`src/rtl/jogo_pkg.sv`:
```
// Shared encodings for the ultimate tic-tac-toe control path.
// Holds FSM state codes, player values and the registered strobe bundle.
package jogo_pkg;

  localparam int LARGURA_TABULEIRO = 9;

  localparam logic JOGADOR_X = 1'b0;
  localparam logic JOGADOR_O = 1'b1;

  typedef enum logic [3:0] {
    INICIAL      = 4'h0,
    PREPARA      = 4'h1,
    ESPERA_MACRO = 4'h2,
    REG_MACRO    = 4'h3,
    VALIDA_MACRO = 4'h4,
    ESPERA_MICRO = 4'h5,
    REG_MICRO    = 4'h6,
    VALIDA_MICRO = 4'h7,
    ESCREVE      = 4'h8,
    VERIFICA     = 4'h9,
    TROCA        = 4'hA,
    DESTINO      = 4'hB,
    FIM          = 4'hE,
    FIM_TIMEOUT  = 4'hF
  } estado_t;

  typedef struct packed {
    logic zera_regs;
    logic registra_macro;
    logic carrega_macro_destino;
    logic registra_micro;
    logic escreve_jogada;
    logic jogar_macro;
    logic jogar_micro;
    logic pronto;
    logic timeout;
  } saidas_t;

  // Moore decode: every strobe is a pure function of the state it is asserted in.
  function automatic saidas_t decodifica(estado_t e);
    saidas_t s;
    s                       = '0;
    s.zera_regs             = (e == PREPARA);
    s.registra_macro        = (e == REG_MACRO);
    s.carrega_macro_destino = (e == DESTINO);
    s.registra_micro        = (e == REG_MICRO);
    s.escreve_jogada        = (e == ESCREVE);
    s.jogar_macro           = (e == ESPERA_MACRO);
    s.jogar_micro           = (e == ESPERA_MICRO);
    s.pronto                = (e == FIM) || (e == FIM_TIMEOUT);
    s.timeout               = (e == FIM_TIMEOUT);
    return s;
  endfunction

endpackage

```
`src/rtl/detector_jogada.sv`:
```
// Play detector: one-cycle pulse when the buttons go from all-released to any pressed.
// Holding a button never retriggers; the previous-cycle sample is the only state.
module detector_jogada
  import jogo_pkg::*;
(
  input  logic                         clock,
  input  logic                         reset,
  input  logic [LARGURA_TABULEIRO-1:0] botoes,
  output logic                         tem_jogada
);

  logic [LARGURA_TABULEIRO-1:0] botoes_d;

  always_ff @(posedge clock) begin
    if (reset) botoes_d <= '0;
    else       botoes_d <= botoes;
  end

  assign tem_jogada = (|botoes) & ~(|botoes_d);

endmodule

```
`src/rtl/controlador_jogada.sv`:
```
// Turn sequencer for ultimate tic-tac-toe: drives datapath strobes, swaps players,
// and ends the game on a win/draw or when a turn exceeds TIMEOUT_CICLOS cycles.
module controlador_jogada
  import jogo_pkg::*;
#(
  parameter int TIMEOUT_CICLOS = 5000
) (
  input  logic                         clock,
  input  logic                         reset,
  input  logic                         iniciar,
  input  logic [LARGURA_TABULEIRO-1:0] botoes,
  input  logic                         macro_finalizado,
  input  logic                         celula_ocupada,
  input  logic                         fim_jogo,
  input  logic                         macro_destino_livre,
  output logic                         zera_regs,
  output logic                         registra_macro,
  output logic                         carrega_macro_destino,
  output logic                         registra_micro,
  output logic                         escreve_jogada,
  output logic                         jogador,
  output logic                         jogar_macro,
  output logic                         jogar_micro,
  output logic                         pronto,
  output logic                         timeout,
  output logic                         db_tem_jogada,
  output logic [3:0]                   db_estado
);

  localparam int LARGURA_CONT = (TIMEOUT_CICLOS > 1) ? $clog2(TIMEOUT_CICLOS) : 1;
  localparam logic [LARGURA_CONT-1:0] CONT_MAX = LARGURA_CONT'(TIMEOUT_CICLOS - 1);

  estado_t                 estado, prox_estado;
  saidas_t                 saidas;
  logic [LARGURA_CONT-1:0] contador;
  logic                    tem_jogada, esperando, expirou;

  detector_jogada u_detector (
    .clock      (clock),
    .reset      (reset),
    .botoes     (botoes),
    .tem_jogada (tem_jogada)
  );

  assign esperando = (estado == ESPERA_MACRO) || (estado == ESPERA_MICRO);
  assign expirou   = esperando && (contador == CONT_MAX);

  // A play arriving on the expiry cycle takes priority over the timeout.
  always_comb begin
    prox_estado = estado;
    case (estado)
      INICIAL:      if (iniciar) prox_estado = PREPARA;
      PREPARA:      prox_estado = ESPERA_MACRO;
      ESPERA_MACRO: if (tem_jogada) prox_estado = REG_MACRO;
                    else if (expirou) prox_estado = FIM_TIMEOUT;
      REG_MACRO:    prox_estado = VALIDA_MACRO;
      VALIDA_MACRO: prox_estado = macro_finalizado ? ESPERA_MACRO : ESPERA_MICRO;
      ESPERA_MICRO: if (tem_jogada) prox_estado = REG_MICRO;
                    else if (expirou) prox_estado = FIM_TIMEOUT;
      REG_MICRO:    prox_estado = VALIDA_MICRO;
      VALIDA_MICRO: prox_estado = celula_ocupada ? ESPERA_MICRO : ESCREVE;
      ESCREVE:      prox_estado = VERIFICA;
      VERIFICA:     prox_estado = fim_jogo ? FIM : TROCA;
      TROCA:        prox_estado = macro_destino_livre ? DESTINO : ESPERA_MACRO;
      DESTINO:      prox_estado = ESPERA_MICRO;
      FIM, FIM_TIMEOUT: if (iniciar) prox_estado = PREPARA;
      default:      prox_estado = INICIAL;
    endcase
  end

  // Outputs are registered from the next state so they line up with the state register.
  always_ff @(posedge clock) begin
    if (reset) begin
      estado    <= INICIAL;
      saidas    <= '0;
      db_estado <= 4'h0;
      jogador   <= JOGADOR_X;
      contador  <= '0;
    end else begin
      estado    <= prox_estado;
      saidas    <= decodifica(prox_estado);
      db_estado <= prox_estado;
      if (estado == PREPARA)    jogador <= JOGADOR_X;
      else if (estado == TROCA) jogador <= ~jogador;
      // Budget is per turn: invalid retries keep consuming it until the player swap.
      if ((estado == PREPARA) || (estado == TROCA)) contador <= '0;
      else if (esperando && (contador != CONT_MAX)) contador <= contador + 1'b1;
    end
  end

  assign zera_regs             = saidas.zera_regs;
  assign registra_macro        = saidas.registra_macro;
  assign carrega_macro_destino = saidas.carrega_macro_destino;
  assign registra_micro        = saidas.registra_micro;
  assign escreve_jogada        = saidas.escreve_jogada;
  assign jogar_macro           = saidas.jogar_macro;
  assign jogar_micro           = saidas.jogar_micro;
  assign pronto                = saidas.pronto;
  assign timeout               = saidas.timeout;
  assign db_tem_jogada         = tem_jogada;

endmodule

```
`config.mk`:
```
export PLATFORM = ihp-sg13g2
export DESIGN_NAME = controlador_jogada
export DESIGN_NICKNAME = d
export VERILOG_FILES = /design/src/rtl/jogo_pkg.sv /design/src/rtl/detector_jogada.sv /design/src/rtl/controlador_jogada.sv
export SDC_FILE = /design/constraint.sdc
export NUM_CORES = 1
export LEC_CHECK = 0
export ABC_CLOCK_PERIOD_IN_PS = 1200
export BUFFER_PORTS_ARGS = -buffer_cell sg13g2_buf_4
export CAP_MARGIN = 30
export CORE_ASPECT_RATIO = 0.7
export CORE_MARGIN = 25
export CORE_UTILIZATION = 45
export DETAILED_ROUTE_END_ITERATION = 8
export GPL_TIMING_DRIVEN = 0
export PLACE_DENSITY = 0.66
export SYNTH_ARGS = -nofsm -noshare
export SYNTH_HDL_FRONTEND = slang
export SYNTH_SLANG_ARGS = --single-unit
```
`constraint.sdc`:
```
create_clock -name clock -period 1.2 [get_ports clock]
set_clock_uncertainty 0.1 [all_clocks]
set_input_delay 0.06 -clock clock [delete_from_list [all_inputs] [get_ports clock]]
set_output_delay 0.06 -clock clock [all_outputs]
set_load 0.05 [all_outputs]
```
`ihp-sg13g2_excerpts/config.mk`:
```
# From ihp-sg13g2/config.mk (excerpt)
# The design's config.mk overrides what is set with ?=.
export DONT_USE_CELLS += \
sg13g2_lgcp_1 \
sg13g2_sighold \
sg13g2_slgcp_1 \
sg13g2_dfrbp_2
export CORE_MARGIN ?= 17.5
export PLACE_DENSITY ?= 0.65
export MIN_ROUTING_LAYER    ?= Metal2
export MAX_ROUTING_LAYER    ?= Metal5
```
`ihp-sg13g2_excerpts/tech.lef`:
```
# From ihp-sg13g2/lef/sg13g2_tech.lef (excerpt)
LAYER Metal1
  TYPE ROUTING ;
  DIRECTION HORIZONTAL ;
  PITCH 0.42 ;
  WIDTH 0.16 ;
END Metal1
LAYER Metal2
  TYPE ROUTING ;
  DIRECTION VERTICAL ;
  PITCH 0.48 ;
  WIDTH 0.20 ;
END Metal2
LAYER Metal3
  TYPE ROUTING ;
  DIRECTION HORIZONTAL ;
  PITCH 0.42 ;
  WIDTH 0.20 ;
END Metal3
LAYER Metal4
  TYPE ROUTING ;
  DIRECTION VERTICAL ;
  PITCH 0.48 ;
  WIDTH 0.20 ;
END Metal4
LAYER Metal5
  TYPE ROUTING ;
  DIRECTION HORIZONTAL ;
  PITCH 0.42 ;
  WIDTH 0.20 ;
END Metal5
# From ihp-sg13g2/lef/sg13g2_stdcell.lef (excerpt)
SITE CoreSite
  CLASS CORE ;
  SIZE 0.48 BY 3.78 ;
END CoreSite
```
`ihp-sg13g2_excerpts/setRC.tcl`:
```
# From ihp-sg13g2/setRC.tcl (excerpt)
# kohm/um and pF/um, for estimates until the routed wires are extracted.
set_layer_rc -layer Metal2 -resistance 2.53519E-03 -capacitance 1.69121E-04
set_layer_rc -layer Metal3 -resistance 1.54329E-03 -capacitance 1.82832E-04
set_layer_rc -layer Metal4 -resistance 6.31424E-04 -capacitance 1.66454E-04
set_layer_rc -layer Metal5 -resistance 6.84051E-04 -capacitance 8.57431E-05
set_wire_rc -signal -resistance 2.07259E-03 -capacitance 1.73072E-04
set_wire_rc -clock -resistance 2.48603E-03 -capacitance 1.44812E-04
```
`ihp-sg13g2_excerpts/cells.lib`:
```
/* Parts of the Liberty data used for synthesis and timing (excerpt, values as in the source). It
   holds, for a selection of cell families, the type with the most total area after synthesis of run
   1. Some cells of the worst setup path after synthesis of run 1 are included. Delay tables are
   given for some arcs of that path, cut to the rows and columns near its slews and loads. Where
   several tables fit an arc's edges, the slowest sets its delay; tables that set no delay on this
   path are left out. Further tables are examples, with their first few index points only. Other
   cells, attributes and tables are omitted. */
/* ihp-sg13g2/lib/sg13g2_stdcell_typ_1p20V_25C.lib */
library (sg13g2_stdcell_typ_1p20V_25C) {
  delay_model : table_lookup;
  capacitive_load_unit (1,pf);
  leakage_power_unit : "1pW";
  time_unit : "1ns";
  voltage_unit : "1V";
  nom_temperature : 25;
  nom_voltage : 1.2;
  operating_conditions (sg13g2_stdcell_typ_1p20V_25C) {
    process : 1;
    temperature : 25;
    voltage : 1.2;
  }
  lu_table_template (TIMING_DELAY_7x7ds1) {
    variable_1 : input_net_transition;
    variable_2 : total_output_net_capacitance;
  }
  power_lut_template (passive_POWER_7x1ds1) {
    variable_1 : input_transition_time;
  }
  cell (sg13g2_a221oi_1) {
    area : 14.5152;
    pin (Y) {
      direction : "output";
      function : "!((A1*A2)+(B1*B2)+C1)";
      max_capacitance : 0.3;
      timing () {
        related_pin : "B1";
        timing_sense : negative_unate;
        timing_type : combinational;
        when : "(A1 * !A2 * B2 * !C1)";
        cell_rise (TIMING_DELAY_7x7ds1) {
          index_1 ("0.0186, 0.0966");
          index_2 ("0.001, 0.0234");
          values ( \
            "0.0954356, 0.296232", \
            "0.122105, 0.32595" \
          );
        }
      }
    }
    pin (A1) {
      direction : "input";
      capacitance : 0.00296655;
    }
    pin (A2) {
      direction : "input";
      capacitance : 0.00300247;
    }
    pin (B1) {
      direction : "input";
      capacitance : 0.00292453;
    }
    pin (B2) {
      direction : "input";
      capacitance : 0.00302059;
    }
    pin (C1) {
      direction : "input";
      capacitance : 0.0028559;
    }
  }
  cell (sg13g2_buf_1) {
    area : 7.2576;
    pin (X) {
      direction : "output";
      function : "A";
      max_capacitance : 0.3;
      timing () {
        related_pin : "A";
        timing_sense : positive_unate;
        timing_type : combinational;
        cell_rise (TIMING_DELAY_7x7ds1) {
          index_1 ("0.174, 0.3294");
          index_2 ("0.0234, 0.039");
          values ( \
            "0.170779, 0.214343", \
            "0.202704, 0.246186" \
          );
        }
      }
    }
    pin (A) {
      direction : "input";
      capacitance : 0.00226339;
    }
  }
  cell (sg13g2_dfrbpq_1) {
    area : 48.9888;
    cell_leakage_power : 510.516;
    pin (Q) {
      direction : "output";
      function : "IQ";
      max_capacitance : 0.3;
      timing () {
        related_pin : "CLK";
        timing_sense : non_unate;
        timing_type : rising_edge;
        cell_rise (TIMING_DELAY_7x7ds1) {
          index_1 ("0.0186, 0.0966");
          index_2 ("0.039, 0.0648");
          values ( \
            "0.264872, 0.336742", \
            "0.303134, 0.374646" \
          );
        }
      }
    }
    pin (CLK) {
      direction : "input";
      capacitance : 0.00276968;
      internal_power () {
        rise_power (passive_POWER_7x1ds1) {
          index_1 ("0.0186, 0.0966, 0.174");
          values ( \
            "0.0110468, 0.0106605, 0.0106869" \
          );
        }
      }
    }
    pin (D) {
      direction : "input";
      capacitance : 0.00141962;
    }
    pin (RESET_B) {
      direction : "input";
      capacitance : 0.00508666;
    }
    ff (IQ,IQN) {
      clear : "RESET_B'";
      clocked_on : "CLK";
      next_state : "D";
    }
  }
  cell (sg13g2_nand4_1) {
    area : 10.8864;
    pin (Y) {
      direction : "output";
      function : "!(A*B*C*D)";
      max_capacitance : 0.3;
      timing () {
        related_pin : "D";
        timing_sense : negative_unate;
        timing_type : combinational;
        cell_fall (TIMING_DELAY_7x7ds1) {
          index_1 ("0.174, 0.3294, 0.6408");
          index_2 ("0.001, 0.0234");
          values ( \
            "0.1265, 0.313436", \
            "0.15249, 0.354015", \
            "0.187634, 0.422377" \
          );
        }
      }
    }
    pin (A) {
      direction : "input";
      capacitance : 0.00287103;
    }
    pin (B) {
      direction : "input";
      capacitance : 0.00301034;
    }
    pin (C) {
      direction : "input";
      capacitance : 0.00302907;
    }
    pin (D) {
      direction : "input";
      capacitance : 0.00299934;
    }
  }
  cell (sg13g2_nor2_1) {
    area : 7.2576;
    cell_leakage_power : 82.9235;
    pin (Y) {
      direction : "output";
      function : "!(A+B)";
      max_capacitance : 0.3;
      timing () {
        related_pin : "B";
        timing_sense : negative_unate;
        timing_type : combinational;
        cell_rise (TIMING_DELAY_7x7ds1) {
          index_1 ("0.0186, 0.0966");
          index_2 ("0.001, 0.0234, 0.039");
          values ( \
            "0.0354437, 0.167884, 0.257977", \
            "0.0583183, 0.203188, 0.293381" \
          );
        }
      }
    }
    pin (A) {
      direction : "input";
      capacitance : 0.00304068;
    }
    pin (B) {
      direction : "input";
      capacitance : 0.00291906;
    }
  }
  cell (sg13g2_o21ai_1) {
    area : 9.072;
    cell_leakage_power : 126.64;
    pin (Y) {
      direction : "output";
      function : "!((A1+A2)*B1)";
      max_capacitance : 0.3;
    }
    pin (A1) {
      direction : "input";
      capacitance : 0.00337155;
    }
    pin (A2) {
      direction : "input";
      capacitance : 0.0033406;
    }
    pin (B1) {
      direction : "input";
      capacitance : 0.00320963;
    }
  }
  cell (sg13g2_xor2_1) {
    area : 14.5152;
    cell_leakage_power : 184.817;
    pin (X) {
      direction : "output";
      function : "(A^B)";
      max_capacitance : 0.3;
      timing () {
        related_pin : "B";
        timing_sense : positive_unate;
        timing_type : combinational;
        when : "!A";
        cell_fall (TIMING_DELAY_7x7ds1) {
          index_1 ("0.0186, 0.0966, 0.174");
          index_2 ("0.001, 0.0234, 0.039");
          values ( \
            "0.0809645, 0.141876, 0.177067", \
            "0.112178, 0.174534, 0.210026", \
            "0.133433, 0.197358, 0.233275" \
          );
        }
      }
    }
    pin (A) {
      direction : "input";
      capacitance : 0.00574527;
    }
    pin (B) {
      direction : "input";
      capacitance : 0.00513561;
    }
  }
}
```
Word-level counts from Yosys, hierarchy flattened

Index checks and enable logic that the tools add are counted.

Divide/modulo/power cells: 0
Shifts and indexed selects: 0
$lt $le $gt $ge: 0
Equal/unequal tests: 24
Muxes and demuxes: 9
Reductions and logical operators: 11
Add/subtract/negate cells: 1
Bitwise logic cells: 3
$mul: 0

Operators with widths:

| cell                  | count |
|---|---|
| $pmux 4 s12           | 1 |
| $eq 4x4->1 const B    | 10 |
| $eq 4x3->1 const B    | 6 |
| $mux 4                | 6 |
| $reduce_or 9->1       | 2 |
| $eq 4x2->1 const B    | 4 |
| $add 13x1->13 const B | 1 |
| $eq 13x13->1 const B  | 1 |
| $ne 13x13->1 const B  | 1 |
| $eq 4x1->1 const B    | 2 |
| $mux 3                | 2 |
| $logic_not 4->1       | 1 |
| $reduce_or 2->1       | 2 |
| $logic_or 1x1->1      | 3 |
| $reduce_or 3->1       | 1 |
| $logic_and 1x1->1     | 2 |
| $not 1->1             | 2 |
| $and 1x1->1           | 1 |

Memory bits (read-only): 0
Memories kept: 0
Bits of input ports: 16
RAM bits: 0
Bits in registers: 36
Output and inout bits: 15
Latch bits: 0

Depth between registers and ports, before layout

Gate-level depths: netlist of run 1.

Word-level depth: 8
Gate-level depth with buffers: 8
Depth with buffers taken out: 6

Cells and area by module

Synthesis of run 1 repeated with hierarchy kept, for this count alone.

Cells, all modules: 212
Area, all modules: 3,607.0 µm²

Modules (own cells, without submodules):

| module             | area an instance (µm²) | cells an instance | instances | sequential area each (µm²) |
|---|---|---|---|---|
| controlador_jogada | 2,991.9                | 185               | 1         | 1,322.7 |
| detector_jogada    | 615.1                  | 27                | 1         | 440.9 |

Worst setup path before layout of run 1

No wires, ideal clock.

Path type: register to register
Start point: reg estado[1]
End point: reg contador[5]
Arrival: 1,230 ps
Buffers on the path: 1
Cell stages (with the launch flop): 7
Slack: -252 ps
Library setup time: 122 ps
Cell sequence: dfrbpq_1 > buf_1 > nand2_1 > a221oi_1 > nand4_1 > xor2_1 > nor2_1

Longest elaborated chain between the ends: 3

RTL lines:

| element                                                        | line                                               | source |
|---|---|---|
| start, declared                                                | controlador_jogada.sv:33                           | `estado_t estado, prox_estado;` |
| start signal, assigned                                         | controlador_jogada.sv:80                           | `estado <= prox_estado;` |
| $eq 4x1->1, or another cell as far along                       | controlador_jogada.sv:86                           | `if ((estado == PREPARA) \|\| (estado == TROCA)) contador <= '0;` |
| $logic_or 1x1->1 (on tied branches)                            | controlador_jogada.sv:86, controlador_jogada.sv:45 |  |
| $reduce_or 2->1 (no line) or $logic_and 1x1->1 (tied branches) | -                                                  |  |
| end signal, assigned                                           | controlador_jogada.sv:87                           | `else if (esperando && (contador != CONT_MAX)) contador <= contador + 1'b1;` |
| end, declared                                                  | controlador_jogada.sv:35                           | `logic [LARGURA_CONT-1:0] contador;` |

Parallel ways exist; a longest one is shown, timed or not.
A chain may end at the register's enable or synchronous reset.

Final worst setup path of run 1

Start point: reg contador[9]
End point: reg saidas (netlist bit timeout)

Longest elaborated chain between the ends: 6

RTL lines:

| element                   | line                                               | source |
|---|---|---|
| $eq 13x13->1 *            | controlador_jogada.sv:46                           | `assign expirou = esperando && (contador == CONT_MAX);` |
| $logic_and 1x1->1 *       | controlador_jogada.sv:46                           |  |
| $mux 4 *                  | controlador_jogada.sv:55, controlador_jogada.sv:59 |  |
| $mux 4 (on tied branches) | controlador_jogada.sv:54, controlador_jogada.sv:58 |  |
| $pmux 4 s12 *             | controlador_jogada.sv:51                           | `case (estado)` |
| $eq 4x4->1 *              | jogo_pkg.sv:51                                     | `s.timeout = (e == FIM_TIMEOUT);` |
| end signal, assigned      | controlador_jogada.sv:81                           | `saidas <= decodifica(prox_estado);` |
| end, declared             | controlador_jogada.sv:34                           | `saidas_t saidas;` |

Every way passes the cells marked *; elsewhere a longest branch is shown, timed or not.

The excerpt's cells in the synthesized netlist of run 1

Instances and area:

| library cell                  | count | total area (µm²) |
|---|---|---|
| dfrbpq_1                      | 36    | 1,763.6 |
| nor2_1                        | 23    | 166.9 |
| xor2_1                        | 9     | 130.6 |
| o21ai_1                       | 10    | 90.7 |
| nand4_1                       | 4     | 43.5 |
| a221oi_1                      | 2     | 29.0 |
| buf_1                         | 4     | 29.0 |
| types not in the excerpt (29) | 102   | 1,044.9 |
| all cells                     | 190   | 3,298.4 |

Slew, load and delay along the worst setup path after synthesis of run 1

No wires, ideal clock.

Path type: register to register
Clock arrival at the launching flip-flop: 0.0000 ns

Arc by arc:

| library cell | timing arc | transitions | slew at the input (ns) | output load (pF) | arc delay (ns) | output arrival (ns) |
|---|---|---|---|---|---|---|
| dfrbpq_1     | CLK->Q     | rise->rise  | 0.0000                 | 0.0603           | 0.3152         | 0.3152 |
| buf_1        | A->X       | rise->rise  | 0.2511                 | 0.0299           | 0.2047         | 0.5199 |
| nand2_1      | A->Y       | rise->fall  | 0.1312                 | 0.0029           | 0.0693         | 0.5892 |
| a221oi_1     | B1->Y      | fall->rise  | 0.0497                 | 0.0206           | 0.2830         | 0.8722 |
| nand4_1      | D->Y       | rise->fall  | 0.3231                 | 0.0050           | 0.1878         | 1.0600 |
| xor2_1       | B->X       | fall->fall  | 0.1125                 | 0.0028           | 0.1217         | 1.1818 |
| nor2_1       | B->Y       | fall->rise  | 0.0545                 | 0.0014           | 0.0485         | 1.2303 |

Arrival: 1.2303 ns
Required time: 0.9778 ns
Slack: -0.2525 ns

==> results of run 1 <==
==> state kept, by name, summed over array words and instances, names as in the netlist <==
register / cells
registra_macro: 1
jogar_macro: 1
jogar_micro: 1
u_detector.botoes_d: 9
pronto: 1
jogador: 1
zera_regs: 1
contador: 13
carrega_macro_destino: 1
registra_micro: 1
estado: 4
timeout: 1
escreve_jogada: 1
==> logic make-up (layout without fill, tap and decap cells) <==
logic type,after synthesis,in the layout,synth area share (%)
other,1,36,0.220
AO/OA/AOI/OAI,28,28,8.96
flip-flops,36,36,53.5
AND/OR/NAND/NOR,98,98,27.7
buffers and inverters,14,130,3.91
XOR/XNOR,13,13,5.72
==> cell usage after synthesis <==
| master | number |
|---|---|
| or3_1 | 2 |
| buf_2 | 2 |
| inv_2 | 1 |
| buf_8 | 2 |
| and4_2 | 1 |
| a22oi_1 | 4 |
| nor2_1 | 23 |
| xnor2_1 | 4 |
| a21oi_2 | 1 |
| dfrbpq_1 | 36 |
| nand3b_1 | 1 |
| nand2_1 | 7 |
| and4_1 | 3 |
| and3_1 | 2 |
| and2_1 | 6 |
| nand2b_1 | 3 |
| or4_1 | 1 |
| a21oi_1 | 6 |
| and3_2 | 2 |
| nand4_1 | 4 |
| or2_1 | 3 |
| buf_1 | 4 |
| and2_2 | 1 |
| nor2b_1 | 13 |
| inv_1 | 5 |
| xor2_1 | 9 |
| a221oi_1 | 2 |
| nor3_1 | 11 |
| or2_2 | 1 |
| tiehi | 1 |
| nor4_1 | 3 |
| o21ai_1 | 10 |
| a21o_1 | 5 |
| nor3_2 | 1 |
| nor2_2 | 1 |
| nand3_1 | 9 |
==> worst register-to-register path, stage by stage, from the launching register on <==
cell and delay [ps]:
dfrbpq_2 190, and3_2 150, and4_2 180, buf_2 90
nand3_1 90, or2_2 160, a221oi_1 170, and2_1 130
==> repair_timing <==
action / 4_1_cts / 5_1_grt
setup endpoints to repair: 25 / 26
hold buffers: 12 / 0
setup buffers: 44 / 19
gates resized for setup: 36 / 22
pin swaps: 32 / 25
hold endpoints to repair: 12 / 0
==> final timing paths <==
kind	slack [ps]	start	depth (start not counted)	endpoint
max	-190	contador[9]	7	timeout
min	150	macro_finalizado	5	estado[1]
max reg2reg	-190	contador[9]	7	timeout
min reg2reg	240	contador[0]	2	contador[0]
==> area by class of cell <==
cell class | count | area share (%)
buffer | 7 | 2.28
tie | 36 | 5.05
inverter | 6 | 0.666
timing repair buffer | 101 | 25.1
clock inverter | 4 | 0.421
clock buffer | 12 | 2.95
multi-input combinational | 139 | 29.1
sequential | 36 | 34.4
==> per-stage QoR <==
| step | area [um2] | hold WS [ps] | power, uW | TNS, ps | cells |
|---|---|---|---|---|---|
| floorplan | 3610 | 21.4 | 1850 | -1380 | 225 |
| global placement | 4040 | 115 | 1940 | -2940 | 254 |
| detailed placement | 4090 | 117 | 1940 | -6310 | 261 |
| CTS | 4990 | 127 | 2660 | -2130 | 329 |
| global route | 5170 | 158 | 2760 | -4830 | 341 |
| finish | 5170 | 151 | 2660 | -2660 | 341 |
==> routing by layer <==
metal	vias to the layer above	wire (um)	GRT usage (%)	part of all wire, %
Metal5	-	0	0	0
Metal1	945	-	-	-
Metal3	30	3280	8.95	45
Metal2	767	3820	13.2	53
Metal4	0	168	0.102	2.3
==> power by group <==
| part | switching [uW] | internal (uW) |
|---|---|---|
| Combinational | 187 | 198 |
| Clock | 287 | 313 |
| Sequential | 12.7 | 1670 |
==> flow_summary_export.csv, run 1 <==
group,metric,value,unit
synthesis,ys_types,36,
floorplan,fp.dieW,152,um
placed_design,pre_cts_slack,-381,ps
critical_path,crit_required,1200,ps
global_routing,grt_pass1_vias,1809,
synthesis,synth_top_cell_by_area,"dfrbpq_1",
clocking,clkTransAtPathRegs,40,ps
placed_design,dp_hpwl,4780,um
worst_hold_path,min_path_type,"input port to flop",
final_layout,drive_gt1_share,29.0,%
synthesis,netlist_instances,190,
critical_path,cpPeakStageDelay,190,ps
final_layout,mostFrequentLayoutCell,"buf_1",
floorplan,fp.coreArea,6920,um2
timing,setup_violations,24,
synthesis,syn_area_per_cell,17.4,um2
run_status,violations,"negative setup slack",
drt,drt_iter0_markers,82,
critical_path,worstSetupStartpointType,"flop",
critical_path,crit_buf_inv,1,
floorplan,start_util,47.6,%
clocking,clk_path_buf_depth,2,
drt,num_vias,1742,
clocking,htreeDepth,3,
final_layout,fillCellCount,319,
timing,maxSlewHeadroom,92.3,%
drt,drc,0,
placed_design,place.port_buffers,29,
job,cap_viol_max_count,0,
run_status,outcome,"finished, violations left",
critical_path,critical_path_class,"flop to flop",
timing,finalCriticalPeriod,1390,ps
drt,routed_wl,7270,um
critical_path,path_delay_family,"simple AND/OR/NAND/NOR gates",
power_and_ir_drop,p_leak,0.150,uW
drt,vias_per_cell,5.11,
clocking,root_buffer,"buf_4",
final_layout,syn2layout_area_growth,56.9,%
timing,finalWorstSetupSlack,-188,ps
global_routing,grtUsageTotal,5.42,%
final_layout,layout.area.seq,1780,um2
synthesis,seq_area_frac_synth,53.5,%
clocking,cts_tree,"built",
floorplan,fp.dieH,122,um
critical_path,cp_max_fo,3,
timing,fin_crit_sh,116,%
synthesis,yosys_register_bits,36,
timing,finalHoldViolations,0,
global_routing,antenna_found_initial,0,
synthesis,synthTopCellsByArea,"dfrbpq_1 53%, nor2_1 5.1%, xor2_1 4.0%",
global_routing,gr-total-overflow,0,
clocking,numCtsBuffers,9,
critical_path,path_cells,"and3_2 -> and4_2 -> buf_2 -> nand3_1 -> or2_2 -> a221oi_1 -> and2_1",
timing,drv_slew,0,
final_layout,antenna_cells,0,
floorplan,tap_cells,0,
final_layout,multi_input_comb_area,1510,um2
floorplan,pin_count,31,
floorplan,num_rows,18,
synthesis,yosysTopAreaCellShare,53.5,%
global_routing,grt_max_degree,9,
placed_design,gp_congestion,0.478,
clocking,clk_latency,220,ps
critical_path,cp.arrival,1390,ps
timing,drv_fanout,0,
timing,fmax,0.721,GHz
synthesis,synth_area,3300,um2
timing,worstMarginPinSlew,192,ps
clocking,clock_sinks,36,
power_and_ir_drop,p_per_area,515,nW/um2
synthesis,yosys_warnings,1,
power_and_ir_drop,peakVddDrop,3520,uV
final_layout,most-common-layout-cells,"48 x buf_1, 38 x buf_4, 36 x tiehi",
critical_path,slowest_stage,"dfrbpq_2",
drt,wire_per_inst,21.3,um
floorplan,die_area,18500,um2
global_routing,grt_pass1_wl,11100,um
critical_path,crit_path_end_kind,"flop",
drt,ant_nets,0,
final_layout,final_util,74.7,%
drt,drt_pass1_iterations,4,
final_layout,fin_nets,352,
timing,rsz0062_at_grt,"yes",
(Power assumes the default switching activity.)
==> run 2, diff against run 1 <==
- RECOVER_POWER: not set -> 25
==> flow_summary_export.csv, run 2 (same netlist as run 1, synthesis figures left out) <==
group,metric,value,unit
global_routing,grtUsagemetal3,8.95,%
clocking,cts_tree,"built",
final_layout,antenna_cells,0,
drt,wire_per_inst,21.3,um
critical_path,worstSetupStartpointType,"flop",
worst_hold_path,min_path_type,"input port to flop",
timing,drv_fanout,0,
timing,rsz0062_at_grt,"yes",
placed_design,dp_hpwl,4780,um
drt,drc,0,
timing,finalWorstSetupSlack,-191,ps
clocking,htreeDepth,3,
timing,fmax,0.719,GHz
clocking,clkTransAtPathRegs,40,ps
critical_path,rr_endpoint,"timeout",
final_layout,fin_nets,352,
global_routing,grt_pass1_wl,11100,um
final_layout,final_cells,341,
critical_path,cp.arrival,1390,ps
final_layout,syn2layout_area_growth,55.6,%
critical_path,critical_path_class,"flop to flop",
global_routing,gr-total-overflow,0,
final_layout,drive_gt1_share,27.3,%
final_layout,most-common-layout-cells,"54 x buf_1, 36 x tiehi, 32 x buf_4",
global_routing,antenna_found_initial,0,
final_layout,top_regs,"contador x13, u_detector.botoes_d x9, estado x4",
clocking,clk_path_buf_depth,2,
global_routing,grtUsageTotal,5.42,%
drt,drt_iter0_markers,77,
final_layout,top_register,"contador",
critical_path,rr_worst_depth,6,
floorplan,num_rows,18,
final_layout,largest_register_ff_count,13,
placed_design,gp_congestion,0.478,
clocking,numCtsBuffers,9,
drt,vias_per_cell,5.16,
drt,ant_nets,0,
run_status,outcome,"finished, violations left",
floorplan,fp.dieH,122,um
timing,setup_violations,24,
timing,finalHoldViolations,0,
worst_hold_path,hold_start,"macro_finalizado",
timing,maxSlewHeadroom,91.1,%
power_and_ir_drop,peakVddDrop,3520,uV
clocking,root_buffer,"buf_4",
global_routing,grt_use_metal2,13.2,%
critical_path,cp_max_fo,3,
power_and_ir_drop,p_per_area,518,nW/um2
placed_design,place.port_buffers,29,
global_routing,gr-usage-metal4,0.102,%
worst_hold_path,hold_depth,5,
drt,routed_wl,7260,um
global_routing,grt_max_degree,9,
floorplan,tap_cells,0,
floorplan,pin_count,31,
floorplan,fp.dieW,152,um
job,cap_viol_max_count,0,
run_status,violations,"negative setup slack",
floorplan,start_util,47.6,%
floorplan,die_area,18500,um2
global_routing,grt_busiest_layer,"Metal2",
timing,worstMarginPinSlew,223,ps
clocking,clk_latency,220,ps
placed_design,post_dp_cell_area,4090,um2
critical_path,crit_required,1200,ps
final_layout,fillCellCount,324,
timing,drv_slew,0,
final_layout,final_area,5130,um2
global_routing,grt_pass1_vias,1809,
timing,finalCriticalPeriod,1390,ps
worst_hold_path,holdPathEnd,"estado[1]",
final_layout,mostFrequentLayoutCell,"buf_1",
timing,hold_ws,144,ps
placed_design,dp.cells,261,
critical_path,r2r_slack,-190,ps
drt,drt_pass1_iterations,4,
floorplan,fp.coreArea,6920,um2
critical_path,crit_path_end_kind,"flop",
power_and_ir_drop,p_leak,0.151,uW
drt,num_vias,1758,
timing,fin_crit_sh,116,%
clocking,clock_sinks,36,
critical_path,worstReg2RegStart,"contador[9]",
run 2: changes by cell type in the layout (fill, tap and decap cells not counted):
cell	delta
buf_1	+6
buf_4	-6
run 2: repair_timing:
| item | 4_1_cts | 5_1_grt |
|---|---|---|
| endpoints found under the hold margin | 12 | 0 |
| setup endpoints to repair | 25 | 26 |
| pin swaps | 32 | 25 |
| hold buffers | 12 | 0 |
| resized for setup | 36 | 22 |
| setup buffers | 44 | 19 |
run 2: worst max-delay path, stage by stage, from the launching register on:
cell and delay [ps]:
dfrbpq_2 190, and3_2 150, and4_2 180, nand4_1 170, or2_1 150, a221oi_1 200
and2_1 130
run 2: how the worst max path moves through the flow:
stage	depth (start not counted)	to	slack, ps	start
3_5_place_dp	8	contador[5]	-380	estado[2]
3_3_place_gp	6	timeout	-290	contador[7]
6_report	6	timeout	-190	contador[9]
5_1_grt	6	timeout	-290	contador[9]
2_1_floorplan	7	contador[5]	-130	estado[2]
4_1_cts	9	contador[12]	-180	estado[2]
run 2: stage by stage:
stage	power (uW)	utilization, %	setup WS, ps	setup TNS, ps
final	2660	74.1	-191	-2650
after global routing	2760	74.1	-286	-4830
after CTS	2660	72.0	-178	-2130
after detailed placement	1940	59.0	-381	-6310
after global placement	1940	58.3	-289	-2940
after floorplan	1850	-	-127	-1380
run 2: per-layer routing:
layer | vias up | share of wire [%] | wire length [um]
Metal3 | 32 | 45 | 3260
Metal5 | - | 0.11 | 8
Metal1 | 947 | - | -
Metal2 | 776 | 52 | 3810
Metal4 | 3 | 2.5 | 185
run 2: where the power goes:
group	internal, uW	total (uW)	switching, uW
Clock	313	600	287
Sequential	1670	1680	12.5
Combinational	195	382	187
Total	2170	2660	487
run 2: layout make-up:
type / instances / area [um2] / area share [%]
buffer: 7 / 118 / 2.30
clock buffer: 12 / 152 / 2.97
clock inverter: 4 / 21.8 / 0.424
inverter: 6 / 34.5 / 0.672
multi-input combinational: 139 / 1510 / 29.3
sequential: 36 / 1780 / 34.7
tie: 36 / 261 / 5.09
timing repair buffer: 101 / 1260 / 24.5
==> run 3, diff against run 2 <==
==> constraint.sdc (replaced) <==
create_clock -name clock -period 1.2 [get_ports clock]
set_clock_uncertainty 0.1 [all_clocks]
set_input_delay 0.24 -clock clock [delete_from_list [all_inputs] [get_ports clock]]
set_output_delay 0.24 -clock clock [all_outputs]
set_load 0.05 [all_outputs]
==> flow_summary_export.csv, run 3 (same netlist as run 1, synthesis figures left out) <==
group,metric,value,unit
run_status,outcome,"finished, violations left",
final_layout,multi_input_comb_area,1490,um2
power_and_ir_drop,p_leak,0.169,uW
power_and_ir_drop,p_per_area,542,nW/um2
floorplan,fp.dieW,152,um
clocking,clkTransAtPathRegs,40,ps
timing,drv_fanout,0,
timing,fin_crit_sh,117,%
floorplan,pin_count,31,
critical_path,cp_max_fo,3,
placed_design,pre_cts_slack,-450,ps
critical_path,worstSetupStartpointType,"flop",
drt,routed_wl,6930,um
timing,tns,-3100,ps
global_routing,antenna_found_initial,0,
power_and_ir_drop,totalPowerFinal,2580,uW
timing,finalCriticalPeriod,1400,ps
clocking,numCtsBuffers,9,
global_routing,grt_pass1_wl,10900,um
clocking,clock_sinks,36,
global_routing,grt_max_degree,9,
timing,rsz0062_at_grt,"yes",
clocking,clk_path_buf_depth,2,
drt,num_vias,1664,
power_and_ir_drop,peakVddDrop,4000,uV
final_layout,top_regs,"contador x13, u_detector.botoes_d x9, estado x4",
timing,maxSlewHeadroom,91.1,%
timing,finalHoldViolations,0,
clocking,cts_tree,"built",
run_status,violations,"negative setup slack",
drt,vias_per_cell,5.32,
timing,hold_ws,67.2,ps
final_layout,syn2layout_area_growth,44.6,%
floorplan,fp.dieH,122,um
final_layout,mostFrequentLayoutCell,"buf_1",
timing,fmax,0.714,GHz
final_layout,top_register,"contador",
final_layout,fillCellCount,337,
placed_design,place.port_buffers,29,
drt,drt_pass1_iterations,4,
final_layout,most-common-layout-cells,"37 x buf_1, 36 x tiehi, 35 x buf_4",
global_routing,grt_pass1_vias,1707,
clocking,clk_latency,230,ps
floorplan,num_rows,18,
drt,wire_per_inst,22.1,um
drt,wl_metal2,3480,um
critical_path,crit_path_end_kind,"flop",
timing,setup_violations,24,
floorplan,die_area,18500,um2
clocking,htreeDepth,3,
critical_path,crit_required,1210,ps
final_layout,antenna_cells,0,
floorplan,start_util,47.6,%
drt,drc,0,
final_layout,drive_gt1_share,28.8,%
drt,wl_metal4,324,um
final_layout,fin_nets,327,
critical_path,cp.arrival,1410,ps
global_routing,gr-total-overflow,0,
final_layout,largest_register_ff_count,13,
final_layout,layout.area.seq,1780,um2
placed_design,gp_congestion,0.483,
job,cap_viol_max_count,0,
global_routing,grtUsageTotal,5.35,%
critical_path,critical_path_class,"flop to flop",
timing,drv_slew,0,
drt,drt_iter0_markers,131,
clocking,root_buffer,"buf_4",
worst_hold_path,min_path_type,"input port to flop",
floorplan,fp.coreArea,6920,um2
placed_design,dp_hpwl,4800,um
timing,worstMarginPinSlew,223,ps
drt,dr_wl_metal3,3030,um
drt,ant_nets,0,
floorplan,tap_cells,0,
timing,finalWorstSetupSlack,-201,ps
## run 3: cell types whose count changed in the layout (fill, tap and decap cells not counted), moves of 2 or more
cell	before	now
nand2_1	1	3
nand2_2	6	4
dlygate4sd3_1	12	0
nor2_1	20	23
buf_4	32	35
nor2_2	4	1
buf_1	54	37
## run 3: final cells by class
cell class              count  share of cell area (%)
inverters                   6                   0.723
repair buffers             76                    19.6
flip-flops and latches     36                    37.4
tie cells                  36                    5.48
clock inverters             4                   0.457
clock buffers               9                    2.74
multi-input cells         139                    31.2
plain buffers               7                    2.47
## run 3: metrics by stage
stage / cell area, um2 / cells / utilization, %
2_1_floorplan: 3610 / 225 / -
3_5_place_dp: 4080 / 261 / 59.0
5_1_grt: 4770 / 313 / 68.9
4_1_cts: 4690 / 306 / 67.7
6_report: 4770 / 313 / 68.9
3_3_place_gp: 4030 / 254 / 58.2
## run 3: path summary, 6_finish.rpt
path	start	end	slack (ps)	cells after the start
min	botoes[2]	u_detector.botoes_d[2]	70	2
min reg2reg	contador[12]	contador[12]	240	2
max	estado[0]	timeout	-200	7
max reg2reg	estado[0]	timeout	-200	7
## run 3: per-layer routing
| layer | part of all wire (%) | GRT usage, % |
|---|---|---|
| Metal2 | 50 | 13.1 |
| Metal3 | 44 | 8.90 |
| Metal4 | 4.7 | 0 |
| Metal5 | 1.4 | 0 |
## run 3: critical path, stage by stage, from the launching register on
cell and delay (ps):
dfrbpq_2 210, buf_8 80, or2_1 110, o21ai_1 120, nand4_1 190, or2_1 170
a221oi_1 180, and2_1 120
## run 3: report_power, final
group          switching, uW  internal [uW]
registers               13.9           1670
logic                    179            164
clock network            275            284
## run 3: repair_timing
item	4_1_cts	5_1_grt
hold buffers	0	0
gates resized for setup	35	10
pin swaps	30	15
setup endpoints to repair	25	25
setup buffers	35	7
